<file path="config.mk">
export PLATFORM = ihp-sg13g2
export DESIGN_NAME = deadlock_idx0_monitor
export DESIGN_NICKNAME = d
export VERILOG_FILES = /design/src/rtl/deadlock_mon_pkg.sv /design/src/rtl/deadlock_persist_cnt.sv /design/src/rtl/deadlock_idx0_monitor.sv
export SDC_FILE = /design/constraint.sdc
export NUM_CORES = 1
export LEC_CHECK = 0
export BUFFER_PORTS_ARGS = -buffer_cell sg13g2_buf_2
export CAP_MARGIN = 20
export CORE_AREA = 18 18 81 84
export CTS_CLUSTER_SIZE = 7
export DETAILED_ROUTE_END_ITERATION = 16
export DIE_AREA = 0 0 99 102
export PLACE_DENSITY = 0.45
export SLEW_MARGIN = 20
export SYNTH_ARGS = -nofsm -noshare
export SYNTH_HDL_FRONTEND = slang
export SYNTH_SLANG_ARGS = --single-unit
export TNS_END_PERCENT = 30
</file>
<file path="constraint.sdc">
create_clock -name clock -period 2.4 [get_ports clock]
set_input_delay 0.48 -clock clock [delete_from_list [all_inputs] [get_ports clock]]
set_output_delay 0.48 -clock clock [all_outputs]
set_load 0.01 [all_outputs]
</file>
<file path="src/rtl/deadlock_mon_pkg.sv">
// Shared types and default sizing for the kernel deadlock monitors.
package deadlock_mon_pkg;

  typedef enum logic [1:0] {
    IDLE    = 2'b00,
    SUSPECT = 2'b01,
    BLOCKED = 2'b10
  } mon_state_e;

  localparam int DEF_AXIS_NUM        = 2;
  localparam int DEF_INST_NUM        = 3;
  localparam int DEF_INST_BLK_NUM    = 1;
  localparam int DEF_BLOCK_THRESHOLD = 8;

endpackage

</file>
<file path="src/rtl/deadlock_persist_cnt.sv">
// Saturating persistence counter: clear, load-1 and increment controls, terminal flag one below saturation.
module deadlock_persist_cnt #(
  parameter int THRESHOLD = 8,
  parameter int CNT_W     = $clog2(THRESHOLD + 1)
) (
  input  logic clock,
  input  logic reset,
  input  logic clr,
  input  logic load_one,
  input  logic inc,
  output logic term_cnt
);

  logic [CNT_W-1:0] cnt_r;

  // Count consecutive stalled cycles, holding at THRESHOLD once reached.
  always_ff @(posedge clock) begin
    if (reset) begin
      cnt_r <= {CNT_W{1'b0}};
    end else if (clr) begin
      cnt_r <= {CNT_W{1'b0}};
    end else if (load_one) begin
      cnt_r <= CNT_W'(1);
    end else if (inc && (cnt_r != CNT_W'(THRESHOLD))) begin
      cnt_r <= cnt_r + CNT_W'(1);
    end else begin
      cnt_r <= cnt_r;
    end
  end

  assign term_cnt = (cnt_r == CNT_W'(THRESHOLD - 1));

endmodule

</file>
<file path="src/rtl/deadlock_idx0_monitor.sv">
// Per-kernel deadlock detector: flags a kernel stuck on one unchanging stall signature.
module deadlock_idx0_monitor
  import deadlock_mon_pkg::*;
#(
  parameter int AXIS_NUM        = DEF_AXIS_NUM,
  parameter int INST_NUM        = DEF_INST_NUM,
  parameter int INST_BLK_NUM    = DEF_INST_BLK_NUM,
  parameter int BLOCK_THRESHOLD = DEF_BLOCK_THRESHOLD
) (
  input  logic                    clock,
  input  logic                    reset,
  input  logic [AXIS_NUM-1:0]     axis_block_sigs,
  input  logic [INST_NUM-1:0]     inst_idle_sigs,
  input  logic [INST_BLK_NUM-1:0] inst_block_sigs,
  output logic                    block
);

  localparam int SIG_W = AXIS_NUM + INST_BLK_NUM;

  mon_state_e       state_r;
  mon_state_e       state_s;
  logic [SIG_W-1:0] sig_s;
  logic [SIG_W-1:0] sig_q_r;
  logic             stall_raw_s;
  logic             stall_s;
  logic             sig_diff_s;
  logic             term_cnt_s;
  logic             cnt_clr_s;
  logic             cnt_load_s;
  logic             cnt_inc_s;
  logic             sig_load_s;

  // Stall decode; an unknown result counts as not stalled so X never reaches state.
  always_comb begin
    sig_s       = {inst_block_sigs, axis_block_sigs};
    stall_raw_s = ((|axis_block_sigs) | (|inst_block_sigs)) & ~(&inst_idle_sigs);
    stall_s     = (stall_raw_s === 1'b1) ? 1'b1 : 1'b0;
    sig_diff_s  = (sig_s != sig_q_r);
  end

  deadlock_persist_cnt #(
    .THRESHOLD (BLOCK_THRESHOLD)
  ) u_persist_cnt (
    .clock    (clock),
    .reset    (reset),
    .clr      (cnt_clr_s),
    .load_one (cnt_load_s),
    .inc      (cnt_inc_s),
    .term_cnt (term_cnt_s)
  );

  // Next-state and counter/signature control.
  always_comb begin
    state_s    = state_r;
    cnt_clr_s  = 1'b0;
    cnt_load_s = 1'b0;
    cnt_inc_s  = 1'b0;
    sig_load_s = 1'b0;
    case (state_r)
      IDLE: begin
        if (stall_s) begin
          state_s    = SUSPECT;
          cnt_load_s = 1'b1;
          sig_load_s = 1'b1;
        end else begin
          cnt_clr_s = 1'b1;
        end
      end
      SUSPECT, BLOCKED: begin
        if (!stall_s) begin
          state_s   = IDLE;
          cnt_clr_s = 1'b1;
        end else if (sig_diff_s) begin
          // A new signature is progress: restart the persistence window.
          state_s    = SUSPECT;
          cnt_load_s = 1'b1;
          sig_load_s = 1'b1;
        end else if (term_cnt_s || (state_r == BLOCKED)) begin
          state_s   = BLOCKED;
          cnt_inc_s = 1'b1;
        end else begin
          cnt_inc_s = 1'b1;
        end
      end
      default: begin
        state_s   = IDLE;
        cnt_clr_s = 1'b1;
      end
    endcase
  end

  // State, captured signature and the registered block flag.
  always_ff @(posedge clock) begin
    if (reset) begin
      state_r <= IDLE;
      sig_q_r <= {SIG_W{1'b0}};
      block   <= 1'b0;
    end else begin
      state_r <= state_s;
      sig_q_r <= sig_load_s ? sig_s : sig_q_r;
      block   <= (state_s == BLOCKED);
    end
  end

endmodule

</file>
==> metrics.txt, run 1 <==
FF/Latch Area=440.9 sq um; Post-DRT Antenna Nets=0; antenna fix cells=0; FF+latch count, synth=9; H-tree depth=1; Die Area=10100 sq um; status=completed; Metal2 Routed Length=699 um; CTS Root Cell=buf_2; Routed Wire Length=1276 um; vias per cell=4.855; HP Class=reg2reg; clock sinks=9; drt wl/cell=18.49 um; sw power=0.04851 mW; pins over their fanout limit=0; initial core utilization=21.54%; r2r setup slk=1.46 ns; share of post-route cells with drive strength above 1=20.29%; Final Hold Fails=0; Die W=99 um; initial antenna violation count=0; mapped cell area=863.7 sq um; Via Count=335; row cnt=17; Netlist cell types=19; Max Freq=884.2 MHz; maxcap violations=0; vias in the first global route=383; Crit. End Element=flip-flop; Worst-Margin Slew=0.2420 ns; GR Metal3 Demand/Resource=3.939%; RSZ-0062 raised after global routing=false; critical path data required time=2.45 ns; Crit Path Category=in2reg; Num CTS Buffers=3; Synth Area per Inst=17.63 sq um; commonest non-fill, non-tap cell in the layout=buf_2; # resized after CTS=0; fin crit share=47.12%; die height=102 um; drt initial violations=24; Warnings, synthesis=1; Setup Skew=0.002654 ns; GR Util All Layers=2.128%; Clk network pwr share=20.0%; Critical Path Source=inst_block_sigs; largest net degree at the start of global routing=8; Setup crit start kind=input pin; GRT Residual Overflow=0; Int Pwr=0.2499 mW; reg2reg path depth=4; crit path to=sig_q_r[0]; Sequential Power Share=71.0%; RR Endpoint=sig_q_r[0]; Critical Path AT=1.18 ns; nets=78; area of the multi-input gates=404.6 sq um; Setup Buffers After CTS=0; leakage=186.4 nW; peak fanout along the critical path=5; Worst-Skew Late Latency=0.16 ns; n_taps=0; net switching share of the total power=16.24%; setup_tns=0 ns; GRT Max-Usage Layer=Metal2; minimum clock period=1.131 ns; PnR worst setup slack=1.269 ns; # IOs=9; CTS Hold Bufs=0; gpl congestion=0.4719; clock buffer depth=2; Detailed Place HPWL=1038 um; # fillers=291; Max Slew Vio Count=0; Worst slew margin=90.35%; Syn Inst Count=49; PD cells=290.8 nW/um^2; register area share after synthesis=51.05%; GR Util Metal4=0%; count of final setup violators=0; DR pass1 iterations=2; most frequent cells in the layout=buf_2, dfrbpq_1, tiehi; # DRC=0; Metal4 wire len=0 um; grt Metal2 use=4.607%; Layout area overhead=18.91%; maximum VDD drop=2.982 mV; Comb pwr share=8.9%; pre-CTS setup slack=1.090 ns; global-route wire length before repair=2232 um; DR WL Metal3=577 um; IO Port Bufs=8; CTS tree=done; total core area=4010 sq um; clk slew on worst S/H paths=0.06 ns; r2r startpoint=sig_q_r[2]
-- metrics by stage --
stage	hold slack [ns]	utilization [%]	std cells	total power, mW	cell area, sq um
detailed placement	0.3213	24.80	65	0.2422	994.3
global route	0.3838	25.61	69	0.3115	1027
global placement	0.3230	24.80	65	0.2422	994.3
floorplan	0.2933	-	57	0.2336	921.7
CTS	0.3396	25.61	69	0.3024	1027
finish	0.3352	25.61	69	0.2986	1027
-- cells in the mapped netlist --
| master | instances | area (sq um) |
|---|---|---|
| dfrbpq_1 | 9 | 440.9 |
| nor2_1 | 7 | 50.80 |
| nor2b_1 | 6 | 54.43 |
| xor2_1 | 5 | 72.58 |
| mux2_1 | 3 | 54.43 |
| nand3_1 | 3 | 27.22 |
| a21oi_1 | 2 | 18.14 |
| inv_1 | 2 | 10.89 |
| nand2_1 | 2 | 14.52 |
| a21o_1 | 1 | 12.70 |
| nand2b_1 | 1 | 9.072 |
| nand4_1 | 1 | 10.89 |
| nor2_2 | 1 | 10.89 |
| nor3_1 | 1 | 9.072 |
| nor4_2 | 1 | 21.77 |
| o21ai_1 | 1 | 9.072 |
| or3_2 | 1 | 14.52 |
| tiehi | 1 | 7.258 |
| xnor2_1 | 1 | 14.52 |
-- routing by layer --
layer,part of all wire [%],vias to the layer above
Metal5,0,-
Metal4,0,0
Metal3,45,0
Metal2,55,136
Metal1,-,199
-- cell type report --
cell class / count / area share [%]
flip-flops and latches: 9 / 42.93
inverters: 2 / 1.060
clock buffers: 3 / 2.650
tie cells: 9 / 6.360
multi-input cells: 37 / 39.40
repair buffers: 8 / 7.067
clock inverters: 1 / 0.5300
-- critical path: stages --
cell	delay, ns
buf_2	0.07
xor2_1	0.11
nor4_2	0.26
nor2_2	0.11
mux2_1	0.15
-- cell families (layout without fill, tap and decap cells) --
group           after synthesis  after routing  synth area share [%]
other cells                   1              9                0.8403
simple gates                 24             24                 25.84
flops                         9              9                 51.05
mux                           3              3                 6.303
buf+inv                       2             14                 1.261
xor+xnor                      6              6                 10.08
compound gates                4              4                 4.622
-- power by group through the flow --
stage	logic [mW]	registers, mW	clock network (mW)
final	0.0266	0.212	0.0598
after CTS	0.0267	0.212	0.0637
after global placement	0.0266	0.216	0
after floorplan	0.0190	0.215	0
after global routing	0.0301	0.212	0.0693
after detailed placement	0.0267	0.216	0
-- registers in the layout, indices dropped and copies added (netlist names) --
register             count
block                    1
sig_q_r                  3
state_r                  1
u_persist_cnt.cnt_r      4
-- worst min-delay path by stage --
stage | startpoint | end | slack (ns) | cells after the start
after global routing | block | block | 0.38 | 2
after global placement | block | block | 0.32 | 2
final | block | block | 0.34 | 2
after detailed placement | state_r[0] | state_r[0] | 0.32 | 2
after floorplan | state_r[0] | state_r[0] | 0.29 | 2
after CTS | state_r[0] | state_r[0] | 0.34 | 2
Note: power is estimated with default switching activity, not from simulation.
==> run 2, diff against run 1 <==
==> constraint.sdc (replaced) <==
create_clock -name clock -period 1.1 [get_ports clock]
set_input_delay 0.22 -clock clock [delete_from_list [all_inputs] [get_ports clock]]
set_output_delay 0.22 -clock clock [all_outputs]
set_load 0.01 [all_outputs]
==> run 2 against run 1 <==
  * Clock-buffer cell count stayed put
  * Clock power is 120% higher
  * Highest routed layer unchanged
  * Total power is 120% higher
  * Largest cell class unchanged
  * Wire length is 2.8% lower
  * Sequential share of layout area is 0.30 points lower
  * Via count is 0.60% higher
  * Worst setup slack worse by 1.1 ns
  * Flip-flop and latch count stayed put
==> metrics.txt, run 2 (same netlist as run 1, synthesis figures left out) <==
Worst-Skew Late Latency=0.16 ns (about the same); Buf+Inv Stages, Crit Path=0 (was 1); largest net degree at the start of global routing=8 (unchanged); peak fanout along the critical path=5 (unchanged); Placed Cells=66 (was 65); CP delay by family, top=simple AND/OR/NAND/NOR gates (unchanged); critical path data required time=1.15 ns (was 2.45 ns); Post-DRT Antenna Nets=0 (unchanged); count of final setup violators=0 (unchanged); final core occ=25.79% (was 25.61%); H-tree depth=1 (unchanged); HP Class=in2reg (was reg2reg); nets=79 (was 78); Pwr Total=0.6516 mW (was 0.2986 mW); Via Count=337 (was 335); min-delay src=reset (was block); DR pass1 iterations=2 (unchanged); RSZ-0062 raised after global routing=false (unchanged); pre-CTS setup slack=0.06491 ns (was 1.090 ns); Worst-Margin Slew=0.2360 ns (was 0.2420 ns); GRT Residual Overflow=0 (unchanged); critical path's largest stage delay=0.25 ns (was 0.26 ns); Detailed Place HPWL=996.4 um (was 1038 um); # IOs=9 (unchanged); clock sinks=9 (unchanged); DR WL Metal3=595 um (was 577 um); initial antenna violation count=0 (unchanged); Setup Skew=0.002814 ns (was 0.002654 ns); r2r startpoint=sig_q_r[0] (was sig_q_r[2]); max reg flops=4 (unchanged); setup_tns=0 ns (unchanged); # fillers=280 (was 291); pins over their fanout limit=0 (unchanged); initial core utilization=21.54% (unchanged); final non-filler cell total=70 (was 69); largest registers=u_persist_cnt.cnt_r: 4 flops, sig_q_r: 3 flops (unchanged); status=completed (unchanged); CTS Hold Bufs=0 (unchanged); global-route wire length before repair=2030 um (was 2232 um); Metal4 wire len=0 um (unchanged); Setup crit start kind=flip-flop (was input pin); vias per cell=4.814 (was 4.855); drt initial violations=12 (was 24); Die W=99 um (unchanged); die height=102 um (unchanged); PnR worst setup slack=0.1656 ns (was 1.269 ns); clock buffer depth=2 (unchanged); share of post-route cells with drive strength above 1=20.00% (was 20.29%); IO Port Bufs=8 (unchanged); PD cells=630.1 nW/um^2 (was 290.8 nW/um^2); Num CTS Buffers=3 (unchanged); Area after DPL=1002 sq um (was 994.3 sq um); most frequent cells in the layout=buf_2, dfrbpq_1, tiehi (unchanged); fin crit share=84.94%; final instance area=1034 sq um (was 1027 sq um); crit path cell chain=xor2_1 -> nor4_2 -> nor2_2 -> mux2_1 (was buf_2 -> xor2_1 -> nor4_2 -> nor2_2 -> mux2_1); # DRC=0 (unchanged); # resized after CTS=0 (unchanged); antenna fix cells=0 (unchanged); Largest Register=u_persist_cnt.cnt_r (unchanged); Critical Path Source=sig_q_r[0] (was inst_block_sigs); Crit. End Element=flip-flop (unchanged); minimum clock period=0.9344 ns; Hold WS=0.3249 ns (was 0.3352 ns); Layout area overhead=19.75% (was 18.91%); CTS Root Cell=buf_2 (unchanged); CP max-delay cell=nor4_2 (unchanged); leakage=188.5 nW (was 186.4 nW); maxcap violations=0 (unchanged); row cnt=17 (unchanged); Worst slew margin=90.59% (was 90.35%); Final Hold Fails=0 (unchanged); GR Util All Layers=1.971% (was 2.128%); Max Slew Vio Count=0 (unchanged); clk slew on worst S/H paths=0.06 ns (about the same); Crit Path Category=reg2reg (was in2reg); drt wl/cell=17.71 um (was 18.49 um); gpl congestion=0.4725 (was 0.4719); maximum VDD drop=3.033 mV (was 2.982 mV); vias in the first global route=362 (was 383); Die Area=10100 sq um (unchanged); n_taps=0 (unchanged); total core area=4010 sq um (unchanged); Max Freq=1070 MHz; Setup Buffers After CTS=0 (unchanged); commonest non-fill, non-tap cell in the layout=buf_2 (unchanged); CTS tree=done (unchanged); Metal2 Routed Length=645 um (was 699 um); Routed Wire Length=1240 um (was 1276 um); Critical Path AT=0.98 ns (was 1.18 ns)
## run 2: cell types whose count changed in the layout (fill, tap and decap cells not counted), sizes merged
cell,previous run,this run
buf,11,12
## run 2: layer usage
layer   track usage, %  vias up  share of wire (%)
Metal1               -      201                  -
Metal2           4.137      136                 52
Metal3           3.753        0                 48
Metal4               0        0                  0
Metal5               0        -                  0
## run 2: worst paths after layout
check | end | slack [ns] | cells past startpoint
max reg2reg | sig_q_r[2] | 0.17 | 4
max | sig_q_r[2] | 0.17 | 4
min | sig_q_r[1] | 0.32 | 3
min reg2reg | state_r[0] | 0.34 | 2
## run 2: layout make-up
| cell class | count | area, sq um | area share, % |
|---|---|---|---|
| Sequential cell | 9 | 440.9 | 42.63 |
| Multi-Input combinational cell | 37 | 404.6 | 39.12 |
| Timing Repair Buffer | 9 | 79.83 | 7.719 |
| Tie cell | 9 | 65.32 | 6.316 |
| Clock buffer | 3 | 27.22 | 2.632 |
| Inverter | 2 | 10.89 | 1.053 |
| Clock inverter | 1 | 5.443 | 0.5263 |
## run 2: power by group
| group | total (mW) | switching [mW] | internal (mW) |
|---|---|---|---|
| Clock | 0.130 | 0.0731 | 0.0570 |
| Combinational | 0.0585 | 0.0256 | 0.0330 |
| Sequential | 0.463 | 0.00670 | 0.456 |
## run 2: worst register-to-register path: cells and delay by family (launching register included)
kind,cells,stage delay (ns)
AND/OR/NAND/NOR,2,0.37
multiplexers,1,0.15
XOR/XNOR,1,0.11
flip-flops,1,0.20
